===== config.mk =====
export PLATFORM = asap7
export DESIGN_NAME = matrix_data_loader
export DESIGN_NICKNAME = d
export VERILOG_FILES = /design/src/rtl/matrix_pkg.sv /design/src/rtl/matrix_reg_bank.sv /design/src/rtl/matrix_data_loader.sv
export SDC_FILE = /design/constraint.sdc
export NUM_CORES = 1
export LEC_CHECK = 0
export BUFFER_PORTS_ARGS = -buffer_cell BUFx4_ASAP7_75t_R
export CORE_ASPECT_RATIO = 1.2
export CORE_MARGIN = 3
export CORE_UTILIZATION = 50
export CORNER = BC
export CTS_CLUSTER_DIAMETER = 15
export DETAILED_ROUTE_END_ITERATION = 16
export PLACE_DENSITY = 0.75
export SLEW_MARGIN = 20
export SYNTH_ARGS = -nofsm -noshare
export SYNTH_HDL_FRONTEND = slang
export SYNTH_HIERARCHICAL = 1
export SYNTH_MINIMUM_KEEP_SIZE = 0
export SYNTH_SLANG_ARGS = --single-unit

===== constraint.sdc =====
# times in ps, capacitances in fF
create_clock -name CLK -period 430 [get_ports CLK]
set_input_delay 21.5 -clock CLK [delete_from_list [all_inputs] [get_ports CLK]]
set_output_delay 21.5 -clock CLK [all_outputs]
set_load 5 [all_outputs]

===== src/rtl/matrix_pkg.sv =====
// Shared definitions for the matrix loader and multiplier: default sizes and
// the loader FSM state enumeration.
package matrix_pkg;

    localparam int unsigned MAT_DATA_W = 8;
    localparam int unsigned MAT_N      = 2;

    typedef enum logic [1:0] {
        IDLE,
        LOAD_A,
        LOAD_B,
        HOLD
    } state_t;

endpackage


===== src/rtl/matrix_reg_bank.sv =====
// DEPTH x DATA_W register bank with a single indexed write port and the
// whole contents exposed as one flattened read bus (entry k at [k*DATA_W +: DATA_W]).
module matrix_reg_bank
    import matrix_pkg::*;
#(
    parameter int unsigned DATA_W = MAT_DATA_W,
    parameter int unsigned DEPTH  = MAT_N * MAT_N
) (
    input  logic                       CLK,
    input  logic                       RST_N,
    input  logic                       we,
    input  logic [$clog2(DEPTH)-1:0]   idx,
    input  logic [DATA_W-1:0]          wdata,
    output logic [DEPTH*DATA_W-1:0]    rdata
);

    logic [DATA_W-1:0] mem [DEPTH];

    always_ff @(posedge CLK or negedge RST_N) begin
        if (!RST_N) begin
            for (int unsigned i = 0; i < DEPTH; i++) begin
                mem[i] <= '0;
            end
        end else if (we) begin
            mem[idx] <= wdata;
        end
    end

    for (genvar g = 0; g < DEPTH; g++) begin : g_read
        assign rdata[g*DATA_W +: DATA_W] = mem[g];
    end

endmodule


===== src/rtl/matrix_data_loader.sv =====
// Serial loader that collects matrix A then matrix B (row-major) and holds the
// pair for the downstream multiplier until it is consumed.
module matrix_data_loader
    import matrix_pkg::*;
#(
    parameter int unsigned DATA_W = MAT_DATA_W,
    parameter int unsigned N      = MAT_N
) (
    input  logic                    CLK,
    input  logic                    RST_N,
    input  logic                    start,
    input  logic [DATA_W-1:0]       in_data,
    input  logic                    in_valid,
    output logic                    in_ready,
    output logic [N*N*DATA_W-1:0]   mat_a,
    output logic [N*N*DATA_W-1:0]   mat_b,
    output logic                    out_valid,
    input  logic                    out_ready,
    output logic                    busy
);

    localparam int unsigned NE    = N * N;
    localparam int unsigned CNT_W = $clog2(NE);

    typedef logic [CNT_W-1:0] cnt_t;

    state_t state, state_next;
    cnt_t   cnt, cnt_next;
    logic   beat, last, we_a, we_b;

    assign in_ready  = (state == LOAD_A) || (state == LOAD_B);
    assign out_valid = (state == HOLD);
    assign busy      = (state != IDLE);
    assign beat      = in_valid && in_ready;
    assign last      = (cnt == cnt_t'(NE - 1));

    always_ff @(posedge CLK or negedge RST_N) begin
        if (!RST_N) begin
            state <= IDLE;
            cnt   <= '0;
        end else begin
            state <= state_next;
            cnt   <= cnt_next;
        end
    end

    // start during a load wins over a coincident beat, which is dropped
    always_comb begin
        state_next = state;
        cnt_next   = cnt;
        we_a       = 1'b0;
        we_b       = 1'b0;
        unique case (state)
            IDLE: begin
                if (start) begin
                    state_next = LOAD_A;
                    cnt_next   = '0;
                end
            end
            LOAD_A: begin
                if (start) begin
                    cnt_next = '0;
                end else if (beat) begin
                    we_a = 1'b1;
                    if (last) begin
                        state_next = LOAD_B;
                        cnt_next   = '0;
                    end else begin
                        cnt_next = cnt + cnt_t'(1);
                    end
                end
            end
            LOAD_B: begin
                if (start) begin
                    state_next = LOAD_A;
                    cnt_next   = '0;
                end else if (beat) begin
                    we_b = 1'b1;
                    if (last) begin
                        state_next = HOLD;
                        cnt_next   = '0;
                    end else begin
                        cnt_next = cnt + cnt_t'(1);
                    end
                end
            end
            HOLD: begin
                if (out_ready) begin
                    state_next = start ? LOAD_A : IDLE;
                    cnt_next   = '0;
                end
            end
            default: begin
                state_next = IDLE;
                cnt_next   = '0;
            end
        endcase
    end

    matrix_reg_bank #(
        .DATA_W (DATA_W),
        .DEPTH  (NE)
    ) u_bank_a (
        .CLK   (CLK),
        .RST_N (RST_N),
        .we    (we_a),
        .idx   (cnt),
        .wdata (in_data),
        .rdata (mat_a)
    );

    matrix_reg_bank #(
        .DATA_W (DATA_W),
        .DEPTH  (NE)
    ) u_bank_b (
        .CLK   (CLK),
        .RST_N (RST_N),
        .we    (we_b),
        .idx   (cnt),
        .wdata (in_data),
        .rdata (mat_b)
    );

endmodule


===== asap7_excerpts/config.mk =====
# Some lines of asap7/config.mk
# A value set with ?= is a default, which the design's own settings replace.
export DONT_USE_CELLS          = *x1p*_ASAP7* *xp*_ASAP7*
export DONT_USE_CELLS          += SDF* ICG*
export IO_PLACER_H             ?= M4
export IO_PLACER_V             ?= M5
export MIN_ROUTING_LAYER       ?= M2
export MIN_CLK_ROUTING_LAYER   ?= M4
export MAX_ROUTING_LAYER       ?= M7

===== asap7_excerpts/tech.lef =====
# Some lines of asap7/lef/asap7_tech_1x_201209.lef
LAYER M1
  TYPE ROUTING ;
  DIRECTION VERTICAL ;
  PITCH 0.036 ;
  WIDTH 0.018 ;
END M1
LAYER M2
  TYPE ROUTING ;
  DIRECTION HORIZONTAL ;
  WIDTH 0.018 ;
  PITCH 0.045 0.036 ;
END M2
LAYER M3
  TYPE ROUTING ;
  DIRECTION VERTICAL ;
  PITCH 0.036 ;
  WIDTH 0.018 ;
END M3
LAYER M4
  TYPE ROUTING ;
  DIRECTION HORIZONTAL ;
  PITCH 0.048 ;
  WIDTH 0.024 ;
END M4
LAYER M5
  TYPE ROUTING ;
  DIRECTION VERTICAL ;
  PITCH 0.048 ;
  WIDTH 0.024 ;
END M5
LAYER M6
  TYPE ROUTING ;
  DIRECTION HORIZONTAL ;
  PITCH 0.064 ;
  WIDTH 0.032 ;
END M6
LAYER M7
  TYPE ROUTING ;
  DIRECTION VERTICAL ;
  PITCH 0.064 ;
  WIDTH 0.032 ;
  TYPE ROUTING ;
  DIRECTION VERTICAL ;
END M7
# Some lines of asap7/lef/asap7sc7p5t_28_R_1x_220121a.lef
SITE asap7sc7p5t
  CLASS CORE ;
  SIZE 0.054 BY 0.270 ;
END asap7sc7p5t

===== asap7_excerpts/setRC.tcl =====
# Some lines of asap7/setRC.tcl
# Resistance in kohm and capacitance in fF, per um of wire. Final timing uses extracted values instead.
set_layer_rc -layer M2 -resistance 4.62311E-02 -capacitance 1.84542E-01
set_layer_rc -layer M3 -resistance 3.63251E-02 -capacitance 1.53955E-01
set_layer_rc -layer M4 -resistance 2.03083E-02 -capacitance 1.89434E-01
set_layer_rc -layer M5 -resistance 1.93005E-02 -capacitance 1.71593E-01
set_layer_rc -layer M6 -resistance 1.18619E-02 -capacitance 1.76146E-01
set_layer_rc -layer M7 -resistance 1.25311E-02 -capacitance 1.47030E-01
set_wire_rc -signal -resistance 3.23151E-02 -capacitance 1.73323E-01
set_wire_rc -clock -resistance 5.13971E-02 -capacitance 1.44549E-01

===== asap7_excerpts/cells.lib =====
/* An excerpt, not the whole library; the values are those that the flow read. Cells: for some kinds
   of gate, the type with the most instances after synthesis of run 1. It also covers part of the
   worst setup path after layout of run 1. Some of that path's arcs have their delay table, with
   only the index points near the path's slews and loads. The other tables are samples, cut to their
   first index points. All files have the units and conditions of the first. Other cells, attributes
   and tables are omitted. */
/* asap7/lib/NLDM/asap7sc7p5t_AO_RVT_FF_nldm_211120.lib.gz */
library (asap7sc7p5t_AO_RVT_FF_nldm_211120) {
  delay_model : table_lookup;
  capacitive_load_unit (1,ff);
  leakage_power_unit : "1pW";
  time_unit : "1ps";
  voltage_unit : "1V";
  nom_temperature : 0;
  nom_voltage : 0.77;
  operating_conditions (PVT_0P77V_0C) {
    process : 1;
    temperature : 0;
    voltage : 0.77;
  }
  lu_table_template (delay_template_7x7_x1) {
    variable_1 : input_net_transition;
    variable_2 : total_output_net_capacitance;
  }
  cell (AO21x2_ASAP7_75t_R) {
    area : 0.10206;
    pin (Y) {
      direction : output;
      function : "(A1 * A2) + (B)";
      timing () {
        related_pin : "A2";
        timing_sense : positive_unate;
        timing_type : combinational;
        cell_rise (delay_template_7x7_x1) {
          index_1 ("40, 80, 160, 320");
          index_2 ("1.44, 2.88");
          values ( \
            "22.9414, 25.502", \
            "27.7747, 30.4032", \
            "33.9105, 36.7729", \
            "41.2104, 44.4412" \
          );
        }
      }
    }
    pin (A1) {
      direction : input;
      capacitance : 0.619635;
      rise_capacitance : 0.619635;
      fall_capacitance : 0.612907;
    }
    pin (A2) {
      direction : input;
      capacitance : 0.635558;
      rise_capacitance : 0.635482;
      fall_capacitance : 0.635558;
    }
    pin (B) {
      direction : input;
      capacitance : 0.635811;
      rise_capacitance : 0.628616;
      fall_capacitance : 0.635811;
    }
  }
}
/* asap7/lib/NLDM/asap7sc7p5t_INVBUF_RVT_FF_nldm_220122.lib.gz */
library (asap7sc7p5t_INVBUF_RVT_FF_nldm_211120) {
  lu_table_template (delay_template_7x7_x1) {
    variable_1 : input_net_transition;
    variable_2 : total_output_net_capacitance;
  }
  power_lut_template (power_template_7x7_x1) {
    variable_1 : input_transition_time;
    variable_2 : total_output_net_capacitance;
  }
  cell (INVx1_ASAP7_75t_R) {
    area : 0.04374;
    leakage_power () {
      value : 32.6162;
    }
    pin (Y) {
      direction : output;
      function : "!A";
      timing () {
        related_pin : "A";
        timing_sense : negative_unate;
        timing_type : combinational;
        cell_rise (delay_template_7x7_x1) {
          index_1 ("20, 40, 80, 160");
          index_2 ("0.72, 1.44");
          values ( \
            "8.68634, 11.5546", \
            "11.5826, 15.3862", \
            "15.5679, 20.7902", \
            "21.3729, 28.3053" \
          );
        }
      }
      internal_power () {
        related_pin : "A";
        rise_power (power_template_7x7_x1) {
          index_1 ("5, 10");
          index_2 ("0.72, 1.44, 2.88");
          values ( \
            "0.156114, 0.160783, 0.164614", \
            "0.150311, 0.153121, 0.155965" \
          );
        }
      }
    }
    pin (A) {
      direction : input;
      capacitance : 0.683716;
      rise_capacitance : 0.683678;
      fall_capacitance : 0.683716;
    }
  }
}
/* asap7/lib/NLDM/asap7sc7p5t_OA_RVT_FF_nldm_211120.lib.gz */
library (asap7sc7p5t_OA_RVT_FF_nldm_211120) {
  cell (OA21x2_ASAP7_75t_R) {
    area : 0.10206;
    leakage_power () {
      value : 118.393;
    }
    pin (Y) {
      direction : output;
      function : "(A1 * B) + (A2 * B)";
    }
    pin (A1) {
      direction : input;
      capacitance : 0.618357;
      rise_capacitance : 0.61012;
      fall_capacitance : 0.618357;
    }
    pin (A2) {
      direction : input;
      capacitance : 0.64849;
      rise_capacitance : 0.64849;
      fall_capacitance : 0.648421;
    }
    pin (B) {
      direction : input;
      capacitance : 0.636321;
      rise_capacitance : 0.636321;
      fall_capacitance : 0.629252;
    }
  }
}
/* asap7/lib/NLDM/asap7sc7p5t_SIMPLE_RVT_FF_nldm_211120.lib.gz */
library (asap7sc7p5t_SIMPLE_RVT_FF_nldm_250407) {
  lu_table_template (delay_template_7x7) {
    variable_1 : input_net_transition;
    variable_2 : total_output_net_capacitance;
  }
  cell (AND3x1_ASAP7_75t_R) {
    area : 0.08748;
    pin (Y) {
      direction : output;
      function : "(A * B * C)";
      timing () {
        related_pin : "A";
        timing_sense : positive_unate;
        timing_type : combinational;
        cell_rise (delay_template_7x7) {
          index_1 ("40, 80");
          index_2 ("5.76, 11.52, 23.04");
          values ( \
            "38.6268, 53.9673, 84.1819", \
            "43.4149, 58.9087, 89.3045" \
          );
        }
      }
    }
    pin (A) {
      direction : input;
      capacitance : 0.653322;
      rise_capacitance : 0.652422;
      fall_capacitance : 0.653322;
    }
    pin (B) {
      direction : input;
      capacitance : 0.612447;
      rise_capacitance : 0.612447;
      fall_capacitance : 0.601276;
    }
    pin (C) {
      direction : input;
      capacitance : 0.645417;
      rise_capacitance : 0.645417;
      fall_capacitance : 0.633478;
    }
  }
  cell (AND4x1_ASAP7_75t_R) {
    area : 0.10206;
    pin (Y) {
      direction : output;
      function : "(A * B * C * D)";
      timing () {
        related_pin : "B";
        timing_sense : positive_unate;
        timing_type : combinational;
        cell_rise (delay_template_7x7) {
          index_1 ("10, 20, 40");
          index_2 ("2.88, 5.76, 11.52");
          values ( \
            "28.9659, 37.358, 52.9047", \
            "30.9288, 39.3194, 54.8652", \
            "34.2178, 42.7747, 58.3775" \
          );
        }
      }
    }
    pin (A) {
      direction : input;
      capacitance : 0.65759;
      rise_capacitance : 0.656388;
      fall_capacitance : 0.65759;
    }
    pin (B) {
      direction : input;
      capacitance : 0.613859;
      rise_capacitance : 0.613859;
      fall_capacitance : 0.603316;
    }
    pin (C) {
      direction : input;
      capacitance : 0.612111;
      rise_capacitance : 0.612111;
      fall_capacitance : 0.600632;
    }
    pin (D) {
      direction : input;
      capacitance : 0.630056;
      rise_capacitance : 0.630056;
      fall_capacitance : 0.617848;
    }
  }
}
/* asap7/lib/NLDM/asap7sc7p5t_SEQ_RVT_FF_nldm_220123.lib */
library (asap7sc7p5t_SEQ_RVT_FF_nldm_220123) {
  lu_table_template (delay_template_7x7) {
    variable_1 : input_net_transition;
    variable_2 : total_output_net_capacitance;
  }
  power_lut_template (passive_power_template_7x1) {
    variable_1 : input_transition_time;
  }
  cell (DFFASRHQNx1_ASAP7_75t_R) {
    area : 0.37908;
    leakage_power () {
      value : 190.671;
    }
    pin (QN) {
      direction : output;
      function : "IQN";
      timing () {
        related_pin : "CLK";
        timing_sense : non_unate;
        timing_type : rising_edge;
        cell_fall (delay_template_7x7) {
          index_1 ("10, 20, 40");
          index_2 ("5.76, 11.52");
          values ( \
            "57.9249, 73.4601", \
            "60.73, 76.2625", \
            "64.8754, 80.4174" \
          );
        }
      }
    }
    pin (CLK) {
      direction : input;
      capacitance : 0.503152;
      rise_capacitance : 0.503152;
      fall_capacitance : 0.502958;
      internal_power () {
        when : "(!D * !RESETN * !SETN * !QN)";
        rise_power (passive_power_template_7x1) {
          index_1 ("5, 10");
          values ( \
            "0.3345, 0.32966" \
          );
        }
      }
    }
    pin (D) {
      direction : input;
      capacitance : 0.623429;
      rise_capacitance : 0.623429;
      fall_capacitance : 0.620511;
    }
    pin (RESETN) {
      direction : input;
      capacitance : 0.802909;
      rise_capacitance : 0.802909;
      fall_capacitance : 0.800303;
    }
    pin (SETN) {
      direction : input;
      capacitance : 1.16446;
      rise_capacitance : 1.16211;
      fall_capacitance : 1.16446;
    }
    ff (IQN,IQNN) {
      clear : "!SETN";
      clocked_on : "CLK";
      next_state : "!D";
      preset : "!RESETN";
    }
  }
}

Word level (Yosys, flattened, before mapping)
Index checks and enable logic that the tools add are counted.
{ "word_totals": {"reg_bits": 68, "output_inout_bits": 67, "word_cells": 58} }
{ "op_classes": {"n_mux": 24, "bitwise": 1, "magnitude_cmp": 2, "eq_ne": 12, "addsub": 1, "n_reduce_logical": 8} }
{ "ops": {"columns": ["operator", "count"], "rows": [
  ["32-bit bitwise mux", 2],
  ["2-bit two-way mux", 13],
  ["8-bit demux with 2-bit select", 1],
  ["8-bit two-way mux", 1],
  ["2-bit != test, second input constant", 4],
  ["2-bit one-hot mux with 4 select lines", 1],
  ["7-bit AND reduction", 1],
  ["2-bit == test, second input constant", 3],
  ["3-bit != test, second input constant", 2],
  ["2-bit one-hot mux with 3 select lines", 1],
  ["1-bit two-way mux", 5],
  ["3-bit >= comparator, second input constant", 1],
  ["3-bit by 1-bit < comparator with 1-bit output, second input constant", 1],
  ["3-bit by 1-bit != test with 1-bit output, second input constant", 1],
  ["2-bit NOT with 3-bit output", 1],
  ["3-bit AND reduction", 1],
  ["2-bit by 1-bit adder with 2-bit output, second input constant", 1],
  ["2-bit by 1-bit == test with 1-bit output, second input constant", 1],
  ["1-bit logical AND", 2],
  ["2-bit logical NOT", 1],
  ["2-bit by 1-bit != test with 1-bit output, second input constant", 1],
  ["2-bit nonzero test", 1],
  ["2-bit OR reduction", 1],
  ["1-bit logical OR", 1]
]} }

Logic depth before layout (Yosys ltp)
Gate-level depths: netlist of run 1.
{ "logic_depth": {"depth_word": 6, "mapped_depth": 8} }

Modules after synthesis
The synthesis of run 1 kept the hierarchy.
{ "modules_own_cells": {"columns": ["module", "seq_area_each_um2", "cells_each", "area_each_um2", "n_inst"], "rows": [
  ["matrix_reg_bank", 12.131, 144, 21.170, 2],
  ["matrix_data_loader", 1.516, 38, 4.738, 1]
]} }

Least setup slack after synthesis of run 1
Ideal clock, no wire load.
{ "synth_timing": {"path_type": "register -> register", "startpoint": "reg state[0]", "endpoint": "reg u_bank_a.mem (netlist bit u_bank_a/rdata[10])", "slack_ps": 247.2, "t_arrival_ps": 168.1, "setup_ps": 14.7, "stages_incl_launch_ff": 8, "required_ps": 415.3, "n_path_buf": 2, "synth_period_minus_slack_ps": 182.8, "cell_sequence": "DFFASRHQNx1 BUFx6f INVx1 AND4x1 BUFx3 NAND2x2 NOR2x1 OA21x2"} }
{ "synth_between": {"elab_chain_len": 6, "word_cells_on_any_way": 7, "classes_between": "eq/ne: 2; mux: 3; reduce/logical: 2"} }
{ "synth_lines": {"columns": ["element", "line_no", "text"], "rows": [
  ["from (decl)", "matrix_data_loader.sv:27", "state_t state, state_next;"],
  ["from (signal assigned)", "matrix_data_loader.sv:42", "state <= state_next;"],
  ["2-bit by 1-bit == test with 1-bit output / 2-bit == test (equally long branches)", "matrix_data_loader.sv:31, matrix_data_loader.sv:53", null],
  ["1-bit logical OR", "matrix_data_loader.sv:31", "assign in_ready = (state == LOAD_A) || (state == LOAD_B);"],
  ["1-bit logical AND", "matrix_data_loader.sv:34", "assign beat = in_valid && in_ready;"],
  ["1-bit two-way mux", "matrix_data_loader.sv:63", "end else if (beat) begin"],
  ["1-bit two-way mux", null, null],
  ["1-bit two-way mux *", "matrix_data_loader.sv:53", "unique case (state)"],
  ["via we_a", "matrix_data_loader.sv:29", "logic beat, last, we_a, we_b;"],
  ["to (signal, indexed assignment)", "matrix_reg_bank.sv:25", "mem[idx] <= wdata;"],
  ["to (decl)", "matrix_reg_bank.sv:17", "logic [DATA_W-1:0] mem [DEPTH];"]
]} }
Mark *: on every way through the listed nets, which the timed path passes. The rest lies on a longest branch.
A chain may end at the register's enable or synchronous reset.

Worst setup path in the final report of run 1
{ "layout_timing": {"startpoint": "reg state[0]", "endpoint": "reg u_bank_a.mem (netlist bit u_bank_a/rdata[29])"} }
The elaborated chain is that of the path after synthesis.

Use of the excerpt's cells after synthesis of run 1
{ "synth_cells_by_type": {"columns": ["cell", "count", "total_area_um2"], "rows": [
  ["INVx1", 79, 3.455],
  ["DFFASRHQNx1", 68, 25.777],
  ["OA21x2", 32, 3.266],
  ["AND4x1", 17, 1.735],
  ["AO21x2", 4, 0.408],
  ["AND3x1", 4, 0.350],
  ["types not in the excerpt (24)", 122, 12.087],
  ["total", 326, 47.079]
]} }

Slew, load and delay along the final worst setup path of run 1
Extracted parasitics: loads include the wires, and delays are computed at the effective capacitance, not at the whole load.
{ "layout_launch": {"path_type": "register -> register", "launch_clock_arrival_ps": 45.5} }
{ "layout_path_arcs": {"columns": ["cell", "arc", "edge_in_out", "input_wire_delay_ps", "in_slew_ps", "load_cap_fF", "arc_delay_ps"], "rows": [
  ["DFFASRHQNx1", "CLK to QN", "rise to fall", 0.0, 23.9, 10.49, 74.0],
  ["INVx1", "A to Y", "fall to rise", 0.6, 66.4, 0.66, 13.8],
  ["AND4x1", "B to Y", "rise to rise", 0.0, 16.6, 10.42, 50.7],
  ["AND3x1", "A to Y", "rise to rise", 0.9, 70.3, 15.97, 67.3],
  ["AO21x2", "A2 to Y", "rise to rise", 4.8, 105.4, 0.69, 28.3]
]} }
{ "layout_path_end": {"t_arrival_ps": 286.1, "required_ps": 461.9, "slack_ps": 175.8} }

==> impl_metrics.py, run 1 <==
metrics = {
    "logic_synthesis": {
        "yosys_warnings": 34,
        "syn_inst": 326,
        "synthAdderAreaFrac": 0.00279,
        "synth.lib_cells_used.distinct": 30,
        "syn_area_per_cell_um2": 0.144,
        "asyncSetResetFlopFracSynth": 1.00,
        "synth.cell_area_um2": 47.1,
        "largest_family_of_logic_cells_by_synthesized_area": "simple AND/OR/NAND/NOR gates",
        "most_used_dff_post_synth": "DFFASRHQNx1",
        "synth_seq_area_share": 0.548,
        "synth_compound_gate_area_share": 0.152,
        "synthXorXnorAreaFrac": 0.00372,
        "synth_simple_gate_area_frac": 0.173,
        "synth_seq_cells": 68,
    },
    "cts": {
        "clock_tree.buffer_depth": 2,
        "clock_sinks": 68,
        "cts_made_buffers": 9,
        "cts_tree": "built",
        "worst_skew_pair.late_latency_ps": 46,
        "clk_pin_slew_worst_paths_ps": 24,
        "htree_levels": 3,
        "cts_setup_buffers": 0,
        "clock_tree.root_cell": "BUFx2",
    },
    "floorplan": {
        "chipHeight_um": 16.6,
        "rows": 38,
        "number_of_ports_placed_on_the_die_boundary": 80,
        "core_region_area_um2": 90.3,
        "floorplan.initialDensity": 0.521,
        "fp.dieArea_um2": 247,
        "die_w_um": 14.9,
    },
    "grt": {
        "globalRoute.totalOverflow": 0,
        "grt_pass1_wl_um": 1740,
        "first_global_vias": 3112,
        "globalRoutem3Util": 0.103,
        "grt_util_m4": 0.0263,
        "grtUsageTotal": 0.0554,
        "use_m2": 0.116,
        "grt.busiest_layer": "M2",
        "maximum_number_of_pins_on_one_net_before_global_route_repair": 69,
    },
    "cells_and_area": {
        "finalNonFillerCells": 558,
        "final_layout_size_suffix_gt1_frac": 0.315,
        "finish.net_count": 490,
        "area.growth.synth_to_final_pct": 28.9,
        "count_of_antenna_diodes_in_the_layout": 0,
        "most_frequent_cells_in_the_layout": "INVx1 (79), BUFx4 (79), DFFASRHQNx1 (68), TIEHIx1 (68), OA21x2 (32)",
        "fillerInstances": 509,
    },
    "setup_path": {
        "cp.arrival_ps": 286,
        "r2r.worst_path.cells": 4,
        "critPathRequiredTime_ps": 462,
        "cp-start-kind": "flip-flop",
        "critical_path.max_fanout": 16,
        "critical_path.endpoint_type": "flip-flop",
        "critPathKind": "reg -> reg",
    },
    "drt": {
        "post_drt_wl_per_cell_um": 2.06,
        "post-route-drc-count": 0,
        "drtPass1Iterations": 3,
        "drt.antenna.violating_nets": 0,
        "post_drt_via_cell_ratio": 6.31,
        "total_wirelength_of_the_detailed_routed_design_um": 1150,
        "initialDrtViolationCount": 117,
        "route.vias.total": 3523,
    },
    "power_and_ir_drop": {
        "clock_power_share": 0.162,
        "power_per_unit_of_standard_cell_area_nw_per_um2": 16600,
        "power_frac_seq": 0.342,
        "total_switching_power_w": 0.000402,
        "power_internal_w": 0.000604,
        "leakage_nw": 32.0,
        "sw_frac_of_total": 0.400,
        "share_comb_of_total_power": 0.496,
        "peakVddDrop_v": 0.00405,
    },
    "timing": {
        "hold_viol": 2,
        "setup-tns-final_ps": 0,
        "max-slew-margin-rel": 0.523,
        "timing.final.max_slew_violations": 0,
        "final-setup-viol-count": 0,
        "final_period_minus_worst_setup_slack_ps": 254,
        "fmaxAchievable_mhz": 3930,
        "timing_worst_slew_pin_value_ps": 153,
        "setup_repair_after_global_routing_missed_its_margin": "false",
        "period_share": 0.591,
        "worst_clock_skew_ps": 3.91,
        "worst_hold_slack_ps": -2.09,
    },
    "outcome": {
        "failed_checks": "negative hold slack",
        "status": "finished, violations left",
    },
    "placement": {
        "dpl.cell_count": 531,
        "place_congestion": 0.515,
        "place.detailed.hpwl_um": 842,
        "port_buffer_count": 79,
    },
    "worst_hold_path": {
        "hold_path.class": "in -> async",
    },
    "run": {
        "timing.max_cap.violations": 0,
    },
}
[critical path, cell delays in order (launching register included)]
cell,delay [ps]
DFFASRHQNx1,74
INVx1,14
AND4x1,51
AND3x1,67
AO21x2,28
[state kept, by name, indices dropped and copies added, names as in the netlist]
name,flops
u_bank_b/rdata,32
u_bank_a/rdata,32
cnt,2
state,2
[metal layers]
| metal | routed length, um | vias up |
|---|---|---|
| M6 | 0 | 0 |
| M5 | 74 | 0 |
| M3 | 533 | 287 |
| M2 | 384 | 1879 |
| M7 | 0 | - |
| M4 | 159 | 65 |
| M1 | - | 1292 |
[synthesized netlist by cell type, types with 4 or more instances]
master,count,area share
AND3x1,4,0.0074
AND4x1,17,0.037
AO21x1,31,0.058
AO21x2,4,0.0087
BUFx2,4,0.0062
BUFx3,4,0.0074
BUFx6f,6,0.019
DFFASRHQNx1,68,0.55
INVx1,79,0.073
NOR2x1,18,0.033
OA21x2,32,0.069
OR3x1,19,0.035
OR4x1,17,0.037
[logic make-up after synthesis]
kind of cell,count (synthesis)
AOI/OAI and AO/OA,73
xor gates and xnor gates,1
adders and majority gates,1
buffers and inverters,96
DFF,68
other,3
and+or+nand+nor,84
[final timing paths]
kind | slack, ps | start | end
max | 176 | state[0] | u_bank_a/rdata[29]
min | -2 | RST_N | u_bank_b/rdata[30]
max reg2reg | 176 | state[0] | u_bank_a/rdata[29]
min reg2reg | 44 | cnt[0] | cnt[0]
max in group asynchronous | 383 | RST_N | u_bank_a/rdata[1]
min in group CLK | 8 | start | state[0]
[stage by stage]
stage	total power, W	utilization	cell area (um^2)	setup slack (ps)
6_report	0.00101	0.672	60.7	176
5_1_grt	0.00104	0.672	60.7	170
4_1_cts	0.00101	0.671	60.6	180
3_5_place_dp	0.000853	0.645	58.2	185
3_3_place_gp	0.000848	0.645	58.2	187
2_1_floorplan	0.000698	-	49.9	247
[power groups by stage]
stage | clock (W) | sequential (W) | combinational, W
CTS | 0.000164 | 0.000344 | 0.000505
floorplan | 0 | 0.000341 | 0.000357
global placement | 0 | 0.000350 | 0.000498
global route | 0.000171 | 0.000348 | 0.000522
finish | 0.000163 | 0.000344 | 0.000499
detailed placement | 0 | 0.000351 | 0.000502
[layout make-up]
class	instances	area [um^2]	share of cell area
multi-input combinational	159	15.6	0.257
tie	68	2.97	0.0490
tap	76	2.22	0.0365
sequential	68	25.8	0.425
inverter	80	3.51	0.0579
timing repair buffer	91	8.95	0.148
clock buffer	16	1.63	0.0269
[timing repair]
item | CTS | global route
endpoints found under the hold margin | 29 | 2
resized for setup | 0 | 0
hold buffers | 10 | 1
Power figures use the tool's default switching activity.
==> run 2, diff against run 1 <==
- PLACE_DENSITY: 0.75 -> 0.78
- clock period: 430 -> 230 ps (I/O delays scaled with it)
==> impl_metrics.py, run 2 (synthesis results as in run 1) <==
metrics = {
    "timing": {
        "timing_worst_slew_pin_value_ps": 92.3,
        "setup_repair_after_global_routing_missed_its_margin": "false",
        "final-setup-viol-count": 0,
        "hold_viol": 0,
        "timing.final.max_slew_violations": 0,
        "fmaxAchievable_mhz": 4920,
        "worst_clock_skew_ps": 3.36,
        "setup-tns-final_ps": 0,
        "max-slew-margin-rel": 0.711,
        "fin_ws_ps": 26.6,
        "final_period_minus_worst_setup_slack_ps": 203,
        "period_share": 0.884,
    },
    "cells_and_area": {
        "most_frequent_cells_in_the_layout": "INVx1 (79), BUFx4 (79), DFFASRHQNx1 (68), TIEHIx1 (68), BUFx2 (39)",
        "finish.instance_area_um2": 63.0,
        "final_layout_size_suffix_gt1_frac": 0.353,
        "area.growth.synth_to_final_pct": 33.9,
        "fillerInstances": 500,
        "count_of_antenna_diodes_in_the_layout": 0,
        "finish.net_count": 518,
    },
    "setup_path": {
        "critPathRequiredTime_ps": 272,
        "critPathKind": "reg -> reg",
        "worstReg2RegStart": "state[1]",
        "critPathLaunch": "state[1]",
        "cp.arrival_ps": 246,
        "r2r.worst_path.cells": 5,
        "critical_path.max_fanout": 12,
        "critical_path.endpoint_type": "flip-flop",
        "critical_path.reg2reg.endpoint": "u_bank_b/rdata[22]",
        "cp-start-kind": "flip-flop",
        "timing.critical_path.to": "u_bank_b/rdata[22]",
        "reg2reg_slack_ps": 27,
    },
    "cts": {
        "clock_tree.root_cell": "BUFx2",
        "htree_levels": 3,
        "worst_skew_pair.late_latency_ps": 46,
        "cts_tree": "built",
        "clock_sinks": 68,
        "clock_tree.buffer_depth": 2,
        "clk_pin_slew_worst_paths_ps": 25,
        "cts_resized": 0,
        "cts_made_buffers": 9,
    },
    "floorplan": {
        "floorplan.initialDensity": 0.521,
        "chipHeight_um": 16.6,
        "number_of_ports_placed_on_the_die_boundary": 80,
        "die_w_um": 14.9,
        "core_region_area_um2": 90.3,
        "fp.dieArea_um2": 247,
        "rows": 38,
    },
    "power_and_ir_drop": {
        "leakage_nw": 34.0,
        "power_per_unit_of_standard_cell_area_nw_per_um2": 30800,
        "power_w": 0.00194,
        "peakVddDrop_v": 0.00761,
    },
    "worst_hold_path": {
        "hold_path.class": "in -> reg",
    },
    "drt": {
        "route.vias.total": 3559,
        "total_wirelength_of_the_detailed_routed_design_um": 1190,
        "post_drt_via_cell_ratio": 6.07,
        "drtPass1Iterations": 4,
        "post_drt_wl_per_cell_um": 2.03,
        "post-route-drc-count": 0,
        "drt.antenna.violating_nets": 0,
        "initialDrtViolationCount": 93,
    },
    "grt": {
        "maximum_number_of_pins_on_one_net_before_global_route_repair": 43,
        "first_global_vias": 3166,
        "globalRoute.totalOverflow": 0,
        "grtUsageTotal": 0.0561,
        "grt_pass1_wl_um": 1770,
    },
    "placement": {
        "port_buffer_count": 79,
        "placement.cell_area_um2": 59.2,
        "placement.setup.worst_slack_ps": 35.5,
        "place_congestion": 0.531,
        "place.detailed.hpwl_um": 854,
    },
    "outcome": {
        "status": "finished clean",
    },
    "run": {
        "timing.max_cap.violations": 0,
    },
}
-- run 2: cell types whose count changed in the layout (fill, tap and decap cells not counted), sizes merged --
cell  before  now
INV       80   82
BUF      107  133
-- run 2: how the worst min path moves through the flow --
stage / start / to / slack, ps / cells past startpoint
final: in_valid / cnt[1] / 3 / 4
after global routing: in_valid / cnt[1] / 0.2 / 4
after CTS: in_data[3] / u_bank_b/rdata[27] / 0.02 / 3
after detailed placement: start / state[0] / 35 / 2
after global placement: start / state[0] / 35 / 2
after floorplan: RST_N / cnt[0] / -5 / 0
-- run 2: layer usage --
layer  vias to the layer above  global-route usage  wire [um]
M3                         239               0.112        594
M6                           0                   0          0
M7                           -                   0          0
M1                        1347                   -          -
M5                           0              0.0292         84
M4                          67              0.0252        135
M2                        1906               0.108        375
-- run 2: report_power, final --
group	switching, W	internal (W)
logic	0.000550	0.000429
registers	0.0000569	0.000575
clock network	0.000159	0.000169
-- run 2: repair_timing --
item,CTS,global route
hold endpoints to repair,103,12
hold buffers,20,9
setup endpoints to repair,0,0
setup buffers,0,0
-- run 2: worst max-delay path, stage by stage, from the launching register on --
cell,delay [ps]
DFFASRHQNx1,50
INVx1,13
AND4x2,42
INVx1,29
OR3x1,41
AO21x1,21
-- run 2: final cells by class --
cell class / instances / area, um^2 / area share
Tap cell: 76 / 2.22 / 0.0352
Tie cell: 68 / 2.97 / 0.0472
Clock buffer: 14 / 1.60 / 0.0254
Inverter: 80 / 3.51 / 0.0557
Multi-Input combinational cell: 159 / 15.6 / 0.248
Sequential cell: 68 / 25.8 / 0.409
Timing Repair Buffer: 119 / 11.2 / 0.178
Clock inverter: 2 / 0.146 / 0.00231
-- run 2: metrics by stage --
stage           util  hold slack (ps)  std cells
6_report       0.698             3.40        586
5_1_grt        0.698            0.232        586
4_1_cts        0.691           0.0229        577
3_5_place_dp   0.655             34.7        541
3_3_place_gp   0.655             34.7        541
2_1_floorplan      -            -5.40        391
==> run 3, diff against run 2 <==
- ABC_AREA: default -> 1
- CTS_CLUSTER_DIAMETER: 15 -> 30
- PLACE_DENSITY: 0.78 -> 0.76
==> impl_metrics.py, run 3 <==
metrics = {
    "logic_synthesis": {
        "asyncSetResetFlopFracSynth": 1.00,
        "most_used_dff_post_synth": "DFFASRHQNx1",
        "synth_seq_area_share": 0.438,
        "synthMostInstantiatedCell": "OAI21x1",
        "synth.cell_area_um2": 58.9,
        "yosys_warnings": 34,
        "syn_area_per_cell_um2": 0.150,
        "synth_seq_cells": 68,
        "synth.lib_cells_used.distinct": 23,
        "yosys.area.top_type": "DFFASRHQNx1",
        "post_synth_most_frequent_cells": "OAI21x1 (99), INVx1 (88), DFFASRHQNx1 (68)",
        "syn_inst": 392,
        "yosys.area.top_type_share": 0.438,
        "netlist_top_cells_area": "DFFASRHQNx1 (44%), OAI21x1 (20%), NAND3x1 (9.3%)",
    },
    "timing": {
        "hold_viol": 0,
        "fmaxAchievable_mhz": 5000,
        "worst_clock_skew_ps": 2.28,
        "timing_worst_slew_pin_value_ps": 141,
        "period_share": 0.869,
        "final_period_minus_worst_setup_slack_ps": 200,
        "timing.final.max_slew_violations": 0,
        "setup-tns-final_ps": 0,
        "final-setup-viol-count": 0,
        "setup_repair_after_global_routing_missed_its_margin": "false",
        "max-slew-margin-rel": 0.561,
    },
    "setup_path": {
        "worstReg2RegStart": "state[0]",
        "cp.arrival_ps": 232,
        "cp-start-kind": "flip-flop",
        "critPathLaunch": "state[0]",
        "critPathKind": "reg -> reg",
        "timing.critical_path.to": "u_bank_a/rdata[6]",
        "critical_path.reg2reg.endpoint": "u_bank_a/rdata[6]",
        "critical_path.max_fanout": 16,
        "critPathRequiredTime_ps": 262,
        "reg2reg_slack_ps": 30,
        "r2r.worst_path.cells": 6,
        "critical_path.endpoint_type": "flip-flop",
    },
    "outcome": {
        "status": "finished clean",
    },
    "cells_and_area": {
        "most_frequent_cells_in_the_layout": "OAI21x1 (99), BUFx4 (88), INVx1 (87), DFFASRHQNx1 (68), TIEHIx1 (68)",
        "area.growth.synth_to_final_pct": 24.5,
        "finish.net_count": 562,
        "count_of_antenna_diodes_in_the_layout": 0,
        "mostFrequentLayoutCell": "OAI21x1",
        "finalNonFillerCells": 639,
        "utilization": 0.642,
        "final_layout_size_suffix_gt1_frac": 0.297,
    },
    "drt": {
        "route.vias.total": 3737,
        "drtPass1Iterations": 3,
        "initialDrtViolationCount": 57,
        "post_drt_wl_per_cell_um": 1.97,
        "total_wirelength_of_the_detailed_routed_design_um": 1260,
        "post-route-drc-count": 0,
        "post_drt_via_cell_ratio": 5.85,
        "drt.antenna.violating_nets": 0,
    },
    "floorplan": {
        "number_of_ports_placed_on_the_die_boundary": 80,
        "fp.dieArea_um2": 284,
        "chipHeight_um": 17.9,
        "die_w_um": 15.9,
        "core_region_area_um2": 114,
        "floorplan.initialDensity": 0.516,
        "rows": 43,
    },
    "cts": {
        "clock_tree.buffer_depth": 2,
        "clock_tree.root_cell": "BUFx4",
        "ctsHoldBuffers": 13,
        "clock_sinks": 68,
        "cts_made_buffers": 9,
        "cts_resized": 0,
        "worst_skew_pair.late_latency_ps": 46,
        "cts_tree": "built",
        "htree_levels": 3,
        "clk_pin_slew_worst_paths_ps": 17,
        "cts_setup_buffers": 0,
    },
    "worst_hold_path": {
        "hold_path.class": "in -> reg",
        "whs_path_depth": 4,
    },
    "grt": {
        "grtUsageTotal": 0.0541,
        "globalRoute.totalOverflow": 0,
        "first_global_vias": 3515,
        "grt_pass1_wl_um": 1930,
        "maximum_number_of_pins_on_one_net_before_global_route_repair": 68,
    },
    "power_and_ir_drop": {
        "peakVddDrop_v": 0.0160,
        "leakage_nw": 35.4,
        "power_per_unit_of_standard_cell_area_nw_per_um2": 35700,
        "power_w": 0.00261,
    },
    "placement": {
        "place.detailed.hpwl_um": 961,
        "port_buffer_count": 79,
        "place_congestion": 0.521,
        "dpl.cell_count": 610,
    },
    "run": {
        "timing.max_cap.violations": 0,
    },
}
==> run 3: stage by stage <==
stage / setup WS [ps] / cell area (um^2) / hold WS, ps
final: 30.2 / 73.3 / 4.97
after global routing: 22.6 / 73.3 / 2.55
after CTS: 29.0 / 73.2 / 0.222
after detailed placement: 33.9 / 70.4 / 37.5
after global placement: 38.0 / 70.4 / 37.1
after floorplan: 42.8 / 61.7 / -5.40
==> run 3: logic make-up (layout without fill, tap and decap cells) <==
logic type                after synthesis  in the layout  share of synthesized area
xor gates and xnor gates                3              3                    0.00817
and+or+nand+nor                       100            100                      0.229
buffers and inverters                 115            211                      0.119
DFF                                    68             68                      0.438
other                                   3             68                    0.00223
AOI/OAI and AO/OA                     103            103                      0.204
==> run 3: area by class of cell <==
cell class | count | area, um^2
clock buffer | 15 | 1.88
timing repair buffer | 99 | 9.67
fill | 655 | 40.8
sequential | 68 | 25.8
inverter | 97 | 4.53
multi-input combinational | 206 | 25.9
tap | 86 | 2.51
tie | 68 | 2.97
==> run 3: worst min path at each step <==
stage	from	endpoint	slack, ps
floorplan	RST_N	cnt[0]	-5
global placement	in_valid	cnt[1]	37
detailed placement	in_valid	cnt[1]	38
CTS	RST_N	u_bank_a/rdata[24]	0.2
global route	in_data[6]	u_bank_b/rdata[30]	3
finish	in_data[5]	u_bank_a/rdata[29]	5
==> run 3: layer usage <==
metal | GRT usage | wire length, um | up-vias
M2 | 0.108 | 434 | 2064
M7 | 0 | 0 | -
M6 | 0 | 0 | 0
M4 | 0.0360 | 160 | 43
M1 | - | - | 1447
M5 | 0.0155 | 42 | 0
M3 | 0.105 | 621 | 183
==> run 3: where the power goes <==
| part | internal, W | switching [W] | total (W) |
|---|---|---|---|
| clock network | 0.000201 | 0.000152 | 0.000353 |
| logic | 0.000551 | 0.00102 | 0.00158 |
| registers | 0.000624 | 0.0000603 | 0.000685 |
| total | 0.00138 | 0.00124 | 0.00261 |
==> run 3: worst max-delay path, cell delays in order (launching register included) <==
cell and delay, ps:
DFFASRHQNx1 53, INVx1 17, AND3x1 36, INVx3 9
NOR2x2 38, NAND3x1 19, NAND2x2 10
